<file path="src/rtl/pndes.sv">
`default_nettype none
// ============================================================================
// Module   : pndes
// Purpose  : Serial frame deserializer. Hunts for HEADER, captures len+1
//            payload bits, checks FOOTER, delivers the MSB-aligned payload.
// Revision : 1.0 - initial release
// ============================================================================
module pndes #(
    parameter logic [3:0] HEADER = 4'b1101,
    parameter logic [3:0] FOOTER = 4'b0101
) (
    input  logic        clk_i,
    input  logic        rst_i,
    input  logic        dat_i,
    input  logic [4:0]  len_i,
    output logic [31:0] dat_o,
    output logic [4:0]  len_o,
    output logic        vld_o,
    output logic        err_o,
    output logic [7:0]  gcnt_o,
    output logic [7:0]  ecnt_o
);

    localparam logic [1:0] c_HUNT = 2'd0;
    localparam logic [1:0] c_DATA = 2'd1;
    localparam logic [1:0] c_FOOT = 2'd2;

    logic [1:0]  r_state;
    logic [3:0]  r_hwin;
    logic [3:0]  r_fwin;
    logic [4:0]  r_cnt;
    logic [4:0]  r_len;
    logic [31:0] r_pay;
    logic [31:0] r_dat;
    logic [4:0]  r_len_out;
    logic        r_vld;
    logic        r_err;
    logic [7:0]  r_gcnt;
    logic [7:0]  r_ecnt;

    logic [3:0]  w_hdr_cand;
    logic [3:0]  w_ftr_cand;

    assign w_hdr_cand = {r_hwin[2:0], dat_i};
    assign w_ftr_cand = {r_fwin[2:0], dat_i};

    always_ff @(posedge clk_i or posedge rst_i) begin
        if (rst_i) begin
            r_state   <= c_HUNT;
            r_hwin    <= 4'd0;
            r_fwin    <= 4'd0;
            r_cnt     <= 5'd0;
            r_len     <= 5'd0;
            r_pay     <= 32'd0;
            r_dat     <= 32'd0;
            r_len_out <= 5'd0;
            r_vld     <= 1'b0;
            r_err     <= 1'b0;
            r_gcnt    <= 8'd0;
            r_ecnt    <= 8'd0;
        end else begin
            r_vld <= 1'b0;
            r_err <= 1'b0;
            case (r_state)
                c_HUNT: begin
                    r_hwin <= w_hdr_cand;
                    if (w_hdr_cand == HEADER) begin
                        r_state <= c_DATA;
                        r_len   <= len_i;
                        r_cnt   <= len_i;
                        r_pay   <= 32'd0;
                    end
                end
                c_DATA: begin
                    r_pay <= {r_pay[30:0], dat_i};
                    if (r_cnt == 5'd0) begin
                        r_state <= c_FOOT;
                        r_cnt   <= 5'd3;
                    end else begin
                        r_cnt <= r_cnt - 5'd1;
                    end
                end
                c_FOOT: begin
                    r_fwin <= w_ftr_cand;
                    r_cnt  <= r_cnt - 5'd1;
                    if (r_cnt == 5'd0) begin
                        // Window cleared so the next frame's header may start immediately.
                        r_state <= c_HUNT;
                        r_hwin  <= 4'd0;
                        if (w_ftr_cand == FOOTER) begin
                            r_dat     <= r_pay << (5'd31 - r_len);
                            r_len_out <= r_len;
                            r_vld     <= 1'b1;
                            r_gcnt    <= r_gcnt + 8'd1;
                        end else begin
                            r_err  <= 1'b1;
                            r_ecnt <= r_ecnt + 8'd1;
                        end
                    end
                end
                default: r_state <= c_HUNT;
            endcase
        end
    end

    assign dat_o  = r_dat;
    assign len_o  = r_len_out;
    assign vld_o  = r_vld;
    assign err_o  = r_err;
    assign gcnt_o = r_gcnt;
    assign ecnt_o = r_ecnt;

endmodule
`default_nettype wire

</file>
<file path="config.mk">
export PLATFORM = ihp-sg13g2
export DESIGN_NAME = pndes
export DESIGN_NICKNAME = d
export VERILOG_FILES = /design/src/rtl/pndes.sv
export SDC_FILE = /design/constraint.sdc
export NUM_CORES = 1
export LEC_CHECK = 0
export BUFFER_PORTS_ARGS = -buffer_cell sg13g2_buf_2
export CORE_UTILIZATION = 49
export CTS_CLUSTER_SIZE = 5
export DETAILED_ROUTE_END_ITERATION = 7
export PLACE_DENSITY = 0.82
export SKIP_LAST_GASP = 1
export SYNTH_ARGS = -nofsm -noshare
export SYNTH_HDL_FRONTEND = slang
export SYNTH_SLANG_ARGS = --single-unit
</file>
<file path="constraint.sdc">
create_clock -name clk_i -period 2.4 [get_ports clk_i]
set_clock_uncertainty 0.05 [all_clocks]
set_input_delay 0.36 -clock clk_i [delete_from_list [all_inputs] [get_ports clk_i]]
set_output_delay 0.36 -clock clk_i [all_outputs]
set_load 0.02 [all_outputs]
</file>
==> metrics.cfg, run 1 <==
[clock_tree]
postCtsSetupBuffers=0
path_clk_slew_ps=30
hold_buffers=0
cts.path.max_buffers=2
cts_tree=built
clkLatencyLatePin_ps=300
htreeDepth=4
cts_root_buffer=buf_8
cts_made_buffers=17
clock_sink_count=105
cts_resized=0

[floorplan]
dieArea_mm2=0.0337
rows=38
core_mm2=0.0212
ioPinCount=63
die_w_um=184
taps=0
die_h_um=184
start_util_pct=50.9

[synth]
syn_avg_cell_area_um2=18.8
synthTopCellsByArea=dfrbpq_1 48%, mux4_1 10%, mux2_1 8.7%, a22oi_1 5.0%, inv_1 3.1%
yosysUniqueCellTypes=38
syn_nets=584
yosysSeqAreaShare_pct=47.6
ys_ff_latch=105
ys_warn_count=1
yosysTopAreaCell=dfrbpq_1
syn_area_mm2=0.0108
synth_cells=576
synth_top_area_share_pct=47.6

[hold_path]
hp-class=input pin to flop
whs_path_depth=3

[sta]
drv_fanout=1
fin_setup_tns_ps=0
fin_crit_sh_pct=71.8
worst_slew_pin_slew_ps=413
fmax_mhz=581
slew_violations=0
timing.slew.headroom_pct=83.5
setup_ws_ps=678
post-route-min-period_ps=1720
setup_viol=0
hold_viol=0
rsz0062_at_grt=false

[power_and_ir_drop]
peakVddDrop_uv=7530
leakagePower_uw=0.646
p_total_uw=6580
powerDensity_mw_per_mm2=539

[setup_path]
worstSetupStartpointType=flop
required_ps=2520
rr_worst_depth=6
critPathKind=flop to flop
cp_max_fo=8
end_kind=flop
cp.arrival_ps=1840

[flow_run]
drv_cap=0

[grt]
globalRoutemetal3Util_pct=11.6
grtUsageTotal_pct=7.90
grt_overflow=0
grt_first_pass_wirelength_um=31200
busiest_layer=Metal2
antenna_found_initial=0
grt_use_metal4_pct=0.0399
grt_max_degree=17
use_metal2_pct=21.0
first_global_vias=4752

[placed_design]
dp_hpwl_um=15000
post-place-ws_ps=619
io_buffers=62
placedInstanceArea_mm2=0.0114
place_congestion=0.452

[drt]
route.vias.total=4783
wire_per_inst_um=28.6
drt_pass1_iterations=5
route.detailed.drc=0
drt_iter0_drc=392
via_per_inst=6.98
ant_nets=0
routed_wl_um=19600

[finish]
post-route-cell-area_mm2=0.0122
fin_util_pct=57.5
area_growth_pct=12.9
nets=688
drive_gt1_share_pct=13.6
antenna_cells=0

[run_status]
status=finished, violations left
violations=fanout limit

-- routing by layer --
layer | up-vias | wire [um]
Metal1 | 2379 | -
Metal2 | 2246 | 10600
Metal3 | 158 | 8200
Metal4 | 0 | 754
Metal5 | - | 0
-- synthesized netlist by cell type, drive strengths merged --
master	count
nand2	38
or4	1
mux4	29
a22oi	50
xnor2	10
nor3	7
mux2	52
a221oi	7
and2	10
a21oi	22
nor4	6
nand4	4
nand3	22
inv	63
or3	3
buf	52
a21o	12
dfrbpq	105
nand3b	2
and4	1
and3	4
xor2	6
o21ai	35
nand2b	6
nor2	22
nor2b	4
or2	3
-- where the power goes --
part / switching, uW / total, uW / internal, uW
Combinational: 1010 / 2140 / 1120
Clock: 507 / 1510 / 1010
Sequential: 217 / 2920 / 2700
Total: 1740 / 6580 / 4840
-- logic make-up after synthesis --
logic type	Yosys count	share of synthesized area (%)
compound gates	126	12.2
xor+xnor	16	2.15
buf+inv	115	7.94
flops	105	47.6
simple gates	133	11.2
mux	81	18.9
-- critical path, cell delays in order, from the launching register on --
cell,delay [ps]
dfrbpq_1,330
buf_2,250
buf_1,200
mux4_1,290
mux2_1,190
a221oi_1,190
a22oi_1,90
-- cells in the final DEF (no fill, tap or decap) --
cell type	count
nor2b_1	3
nor2b_2	1
or4_1	1
nand2b_2	1
buf_8	1
mux4_1	29
and3_1	4
inv_2	2
or2_1	3
nor3_1	6
dfrbpq_1	105
nand2b_1	5
mux2_1	52
buf_2	66
xnor2_1	10
buf_1	71
xor2_1	6
o21ai_1	35
and4_1	1
nand3_1	22
nand2_2	1
nand3b_1	2
nor4_2	3
or3_2	1
buf_16	16
nor3_2	1
a221oi_1	7
nor2_1	22
a22oi_1	50
nand2_1	37
or3_1	2
nand4_1	4
a21o_1	12
and2_1	10
a21oi_1	22
nor4_1	3
inv_1	68
-- through the flow --
step	cells	hold WS [ps]
2_1_floorplan	576	221
3_3_place_gp	661	219
3_5_place_dp	661	220
4_1_cts	685	178
5_1_grt	685	184
6_report	685	193
-- final timing paths --
| check | startpoint | endpoint | slack [ps] |
|---|---|---|---|
| worst max-delay path | r_len[1] | dat_o[31] | 680 |
| min in group asynchronous | rst_i | r_pay[7] | 300 |
| worst min-delay path | len_i[2] | r_len[2] | 190 |
| max in group asynchronous | rst_i | dat_o[4] | 1330 |
| worst min register to register | gcnt_o[7] | gcnt_o[7] | 230 |
| worst max register to register | r_len[1] | dat_o[31] | 680 |
-- final cells by class --
class | count | area [um^2]
Fill cell | 1062 | 9030
Timing Repair Buffer | 137 | 1110
Clock buffer | 17 | 749
Clock inverter | 7 | 38.1
Inverter | 63 | 347
Multi-Input combinational cell | 356 | 4810
Sequential cell | 105 | 5140
-- flip-flops by register name, summed over array words and instances, names as in the netlist, 5 cells and up --
signal and cells:
dat_o 32, r_len 5, ecnt_o 8, gcnt_o 8, len_o 5, r_cnt 5, r_pay 32
(Power assumes the default switching activity.)
==> run 2: changes to the inputs <==
ABC_AREA = 1   (was unset)
PLACE_DENSITY = 0.83   (was 0.82)
clock period = 1.4 ns   (was 2.4 ns; I/O delays follow)
==> run 2 against run 1 <==
  * The run still ends with fanout limit unresolved
  * Worst setup slack worse by 630 ps
  * Utilization increased by 1.2 points
  * Highest routed layer is now Metal5
  * Power rose by 76%
  * Sequential power up 73%
  * Routed wire length up 8.6%
  * Final area rose by 0.85%
  * Worst hold slack lost 140 ps
==> metrics.cfg, run 2 <==
[run_status]
status=finished, violations left  ; unchanged
violations=fanout limit  ; unchanged

[clock_tree]
htreeDepth=4  ; unchanged
clkLatencyLatePin_ps=300  ; about the same
path_clk_slew_ps=30  ; about the same
hold_buffers=0  ; unchanged
cts_made_buffers=17  ; unchanged
cts_tree=built  ; unchanged
clock_sink_count=105  ; unchanged
cts_root_buffer=buf_8  ; unchanged
cts.path.max_buffers=2  ; unchanged

[grt]
grt_first_pass_wirelength_um=34100  ; was 31,200 um
antenna_found_initial=0  ; unchanged
globalRoutemetal3Util_pct=13.9  ; was 11.6%
grt_overflow=0  ; unchanged
grt_max_degree=17  ; unchanged
grtUsageTotal_pct=8.74  ; was 7.90%
use_metal2_pct=21.9  ; was 21.0%
busiest_layer=Metal2  ; unchanged
first_global_vias=5604  ; was 4,752
grt_use_metal4_pct=0.123  ; was 0.0399%

[hold_path]
hp-class=input pin to flop  ; unchanged

[setup_path]
required_ps=1520  ; was 2520 ps
slowest_stage=dfrbpq_2  ; was dfrbpq_1
cp_cell_sequence=nor3_2, nand3_1, nor2_2, nand2_2, buf_8, nor2_2, nand3_1, nand3_1  ; was buf_2, buf_1, mux4_1, mux2_1, a221oi_1, a22oi_1
max_stage_delay_ps=200  ; was 330 ps
worstSetupStartpointType=flop  ; unchanged
end_kind=flop  ; unchanged
cp_common_cell=nand3_1
cp_max_fo=8  ; unchanged
cp.arrival_ps=1470  ; was 1840 ps
critPathKind=flop to flop  ; unchanged
path_delay_family=simple AND/OR/NAND/NOR gates  ; was multiplexers
critPathBufInv=1  ; was 2

[placed_design]
placedInstanceArea_mm2=0.0114  ; about the same
post-place-ws_ps=54.5  ; was 619 ps
place_congestion=0.489  ; was 0.452
io_buffers=62  ; unchanged
dp_hpwl_um=15900  ; was 15,000 um

[sta]
fin_crit_sh_pct=96.2  ; was 71.8%
fmax_mhz=742  ; was 581 MHz
setup_ws_ps=52.5  ; was 678 ps
slew_violations=0  ; unchanged
drv_fanout=1  ; unchanged
post-route-min-period_ps=1350  ; was 1720 ps
fin_setup_tns_ps=0  ; unchanged
hold_viol=0  ; unchanged
timing.slew.headroom_pct=91.0  ; was 83.5%
rsz0062_at_grt=true  ; was false
setup_viol=0  ; unchanged
worst_slew_pin_slew_ps=226  ; was 413 ps

[drt]
metal4_length_um=1070  ; was 754 um
route.detailed.drc=0  ; unchanged
route.vias.total=5552  ; was 4,783
drt_iter0_drc=473  ; was 392
ant_nets=0  ; unchanged
dr_wl_metal3_um=9350  ; was 8200 um
drt_pass1_iterations=4  ; was 5
wl_metal2_um=10800  ; was 10,600 um
routed_wl_um=21300  ; was 19,600 um
via_per_inst=6.32  ; was 6.98
wire_per_inst_um=24.2  ; was 28.6 um

[flow_run]
drv_cap=0  ; unchanged

[finish]
area_growth_pct=17.2  ; was 12.9%
antenna_cells=0  ; unchanged
final_cell_mix=207 x nand3_1, 166 x nand2_1, 102 x dfrbpq_1  ; was 105 x dfrbpq_1, 71 x buf_1, 68 x inv_1
fin_util_pct=58.7  ; was 57.5%
post-route-cell-area_mm2=0.0123  ; was 0.0122 mm^2
nets=881  ; was 688
drive_gt1_share_pct=14.0  ; was 13.6%
layout_commonest_cell=nand3_1  ; was dfrbpq_1

[floorplan]
core_mm2=0.0210  ; was 0.0212 mm^2
dieArea_mm2=0.0329  ; was 0.0337 mm^2
die_w_um=181  ; was 184 um
taps=0  ; unchanged
die_h_um=181  ; was 184 um
start_util_pct=50.1  ; was 50.9%
ioPinCount=63  ; unchanged
rows=38  ; unchanged

[synth]
ys_ff_latch=105  ; unchanged
ys_warn_count=1  ; unchanged
synth_comb_area_leader=simple AND/OR/NAND/NOR gates  ; was multiplexers
synthTopCellsByArea=dfrbpq_1 49%, nand3_1 18%, nand2_1 11%, o21ai_1 6.0%, inv_1 3.1%  ; was dfrbpq_1 48%, mux4_1 10%, mux2_1 8.7%, a22oi_1 5.0%, inv_1 3.1%
yosysTopAreaCell=dfrbpq_1  ; unchanged
syn_avg_cell_area_um2=14.1  ; was 18.8 um^2
yosysUniqueCellTypes=24  ; was 38
synth_compound_area_share_pct=7.64  ; was 12.2%
syn_nets=753  ; was 584
synth_top_area_share_pct=49.0  ; was 47.6%
yosysSeqAreaShare_pct=49.0  ; was 47.6%
synth-xor-area-share_pct=2.07  ; was 2.15%
synth_ff_type=dfrbpq_1  ; unchanged
synth_mux_area_share_pct=0.173  ; was 18.9%
synth_most_common_cell=nand3_1  ; was dfrbpq_1
syn_area_mm2=0.0105  ; was 0.0108 mm^2
yosys.area_share.simple_pct=34.0  ; was 11.2%
synth_cells=745  ; was 576
ys_top_cells_by_count=207 x nand3_1, 166 x nand2_1, 105 x dfrbpq_1, 70 x o21ai_1, 59 x inv_1  ; was 105 x dfrbpq_1, 62 x inv_1, 52 x mux2_1, 50 x a22oi_1, 37 x nand2_1

[power_and_ir_drop]
peakVddDrop_uv=24600  ; was 7530 uV
powerDensity_mw_per_mm2=939  ; was 539 mW/mm^2
leakagePower_uw=0.623  ; was 0.646 uW

run 2: cell types whose count changed after synthesis, sizes merged, moves of 10 or more:
cell,delta
nor2,+14
nand3,+185
and2,-10
a21o,-10
a22oi,-50
o21ai,+35
nand2,+129
mux4,-29
mux2,-51
run 2: cell type report:
class | instances | area (um^2)
clock buffers | 17 | 749
fillers | 1089 | 8650
repair buffers | 154 | 1420
multi-input cells | 534 | 4610
flip-flops and latches | 105 | 5150
clock inverters | 7 | 38.1
inverters | 61 | 337
run 2: layer usage:
| layer | part of all wire (%) | vias to the layer above |
|---|---|---|
| Metal2 | 51 | 2534 |
| Metal4 | 5.0 | 3 |
| Metal1 | - | 2815 |
| Metal3 | 44 | 200 |
| Metal5 | 0.080 | - |
run 2: report_power, final:
part	switching, uW	internal, uW	total (uW)
combinational	2550	1320	3880
sequential	279	4780	5060
clock	895	1720	2620
run 2: through the flow:
| step | power (uW) | hold WS (ps) | cells |
|---|---|---|---|
| 2_1_floorplan | 7740 | 218 | 745 |
| 3_3_place_gp | 8710 | 220 | 850 |
| 3_5_place_dp | 8790 | 222 | 850 |
| 4_1_cts | 11500 | 29.2 | 875 |
| 5_1_grt | 12200 | 28.5 | 878 |
| 6_report | 11600 | 51.3 | 878 |
run 2: worst min-delay path, cell delays in order:
cell and delay [ps]:
buf_2 70, nand2_1 40, o21ai_1 40
run 2: cells by family (layout without fill, tap and decap cells):
family                 Yosys count  in the layout
XOR/XNOR                        15             15
AND/OR/NAND/NOR                431            431
flip-flops                     105            105
AO/OA/AOI/OAI                   87             87
buffers and inverters          106            239
multiplexers                     1              1
run 2: worst paths after layout:
path	from	endpoint	slack (ps)	cells after the start
max in group asynchronous	rst_i	r_pay[31]	710	4
min reg2reg	gcnt_o[7]	gcnt_o[7]	230	1
max	r_cnt[1]	dat_o[29]	50	8
max reg2reg	r_cnt[1]	dat_o[29]	50	8
min in group asynchronous	rst_i	r_pay[3]	150	2
min	len_i[4]	r_len[4]	50	3
run 2: what timing repair did:
action,4_1_cts,5_1_grt
gates resized for setup,1,20
pin swaps,1,12
setup buffers,1,3
setup endpoints to repair,3,36
==> run 3: changes to the inputs <==
ABC_AREA = unset   (was 1)
PLACE_DENSITY = 0.82   (was 0.83)
==> run 3 against run 2 <==
  * The run still ends with fanout limit unresolved
  * Register-to-register slack about the same
  * Sequential power about the same
  * Largest power group unchanged
  * Final area increased by 2.6%
  * First-iteration DRC count decreased by 22%
  * Critical endpoint is now ecnt_o[7]
  * Critical path depth decreased by 3
  * Routed wire length increased by 0.94%
  * Count of clock-buffer cells in the layout unchanged
  * Non-clock buffer count increased by 10
==> metrics.cfg, run 3 (synthesis gave the netlist of run 1 again) <==
[drt]
drt_iter0_drc=371  ; was 473
route.vias.total=4952  ; was 5,552
wl_metal2_um=12000  ; was 10,800 um
route.detailed.drc=0  ; unchanged
top_layer=Metal5  ; unchanged
dr_wl_metal3_um=8540  ; was 9350 um
metal4_length_um=868  ; was 1070 um
ant_nets=0  ; unchanged
wire_per_inst_um=30.1  ; was 24.2 um
drt_pass1_iterations=4  ; unchanged
via_per_inst=6.96  ; was 6.32
routed_wl_um=21500  ; was 21,300 um

[finish]
final_cell_mix=103 x dfrbpq_1, 81 x buf_2, 67 x inv_1, 67 x buf_1, 52 x mux2_1  ; was 207 x nand3_1, 166 x nand2_1, 102 x dfrbpq_1
area_growth_pct=16.7  ; was 17.2%
layout_commonest_cell=dfrbpq_1  ; was nand3_1
seqCellArea_mm2=0.00515  ; about the same
fill_cells=1024  ; was 1,089
nets=715  ; was 881
multi_input_area_mm2=0.00481  ; was 0.00461 mm^2
drive_gt1_share_pct=18.0  ; was 14.0%
fin_util_pct=59.4  ; was 58.7%
antenna_cells=0  ; unchanged

[floorplan]
dieArea_mm2=0.0337  ; was 0.0329 mm^2
die_h_um=184  ; was 181 um
start_util_pct=50.9  ; was 50.1%
die_w_um=184  ; was 181 um
ioPinCount=63  ; unchanged
rows=38  ; unchanged
taps=0  ; unchanged
core_mm2=0.0212  ; was 0.0210 mm^2

[hold_path]
hp-class=input pin to flop  ; unchanged
min_from=len_i[4]  ; unchanged

[sta]
hold_viol=0  ; unchanged
post-route-min-period_ps=1350  ; about the same
timing.slew.headroom_pct=90.1  ; was 91.0%
setup_viol=0  ; unchanged
slew_violations=0  ; unchanged
worst_slew_pin_slew_ps=248  ; was 226 ps
drv_fanout=1  ; unchanged
fmax_mhz=740  ; was 742 MHz
setup_ws_ps=48.0  ; was 52.5 ps
fin_crit_sh_pct=96.6  ; was 96.2%

[placed_design]
io_buffers=62  ; unchanged
place_congestion=0.448  ; was 0.489
post-place-ws_ps=-21.0  ; was 54.5 ps
dp_hpwl_um=16200  ; was 15,900 um

[power_and_ir_drop]
peakVddDrop_uv=14700  ; was 24,600 uV
powerDensity_mw_per_mm2=922  ; was 939 mW/mm^2
p_total_uw=11600  ; about the same
leakagePower_uw=0.636  ; was 0.623 uW

[flow_run]
drv_cap=0  ; unchanged

[setup_path]
critPathKind=flop to flop  ; unchanged
max_stage_delay_ps=230  ; was 200 ps
worstReg2RegStart=r_cnt[3]  ; was r_cnt[1]
cp_cell_sequence=nor2_1, nand3_1, nor4_2, nand4_1, xnor2_1  ; was nor3_2, nand3_1, nor2_2, nand2_2, buf_8, nor2_2, nand3_1, nand3_1
cp_max_fo=6  ; was 8
critPathBufInv=0  ; was 1
slowest_stage=dfrbpq_1  ; was dfrbpq_2
path_delay_family=simple AND/OR/NAND/NOR gates  ; unchanged
end_kind=flop  ; unchanged
cp.arrival_ps=1470  ; about the same
worstSetupStartpointType=flop  ; unchanged
critical_path.startpoint=r_cnt[3]  ; was r_cnt[1]
required_ps=1520  ; about the same

[clock_tree]
cts_made_buffers=17  ; unchanged
clkLatencyLatePin_ps=300  ; about the same
clock_sink_count=105  ; unchanged
cts.path.max_buffers=2  ; unchanged
htreeDepth=4  ; unchanged
cts_root_buffer=buf_8  ; unchanged
hold_buffers=0  ; unchanged
cts_tree=built  ; unchanged
path_clk_slew_ps=30  ; about the same

[grt]
antenna_found_initial=0  ; unchanged
grtUsageTotal_pct=8.55  ; was 8.74%
grt_overflow=0  ; unchanged
first_global_vias=4886  ; was 5,604
grt_first_pass_wirelength_um=33300  ; was 34,100 um
grt_max_degree=17  ; unchanged

[run_status]
violations=fanout limit  ; unchanged
status=finished, violations left  ; unchanged

run 3: routing by layer:
layer   track usage (%)  up-vias
Metal1                -     2428
Metal2             23.4     2365
Metal3             11.8      155
Metal4            0.426        4
Metal5                0        -
run 3: worst register-to-register path, delay by kind of cell (launching register included):
family / cells / stage delay (ps)
XOR/XNOR: 1 / 140
flip-flops: 1 / 230
AND/OR/NAND/NOR: 4 / 800
run 3: where the power goes:
group	total [uW]	switching, uW	internal [uW]
clock network	2600	870	1730
registers	5030	387	4640
logic	4020	1850	2170
run 3: worst paths after layout:
path / endpoint / slack (ps) / cells after the start
setup reg to reg: ecnt_o[7] / 50 / 5
hold reg to reg: dat_o[8] / 230 / 2
hold / removal: r_len[4] / 40 / 3
max in group asynchronous: r_cnt[4] / 720 / 4
setup / recovery: ecnt_o[7] / 50 / 5
min in group asynchronous: dat_o[2] / 150 / 2
run 3: area by class of cell:
class / instances / area share, %
flip-flops and latches: 105 / 40.8
repair buffers: 164 / 12.1
inverters: 63 / 2.76
clock inverters: 7 / 0.302
clock buffers: 17 / 5.94
multi-input cells: 356 / 38.1
run 3: stage by stage:
stage          TNS (ps)  area (um^2)  hold slack (ps)  std cells
2_1_floorplan         0        10800              221        576
6_report              0        12600             42.0        712
3_5_place_dp      -21.0        11800              226        686
4_1_cts               0        12600             36.4        710
5_1_grt           -2.95        12600             31.9        712
3_3_place_gp          0        11800              220        686
run 3: what timing repair did:
item	in CTS	in global routing
pin swaps	0	4
setup buffers	0	2
gates cloned	0	0
endpoints found under the setup margin	1	35
gates resized for setup	1	9
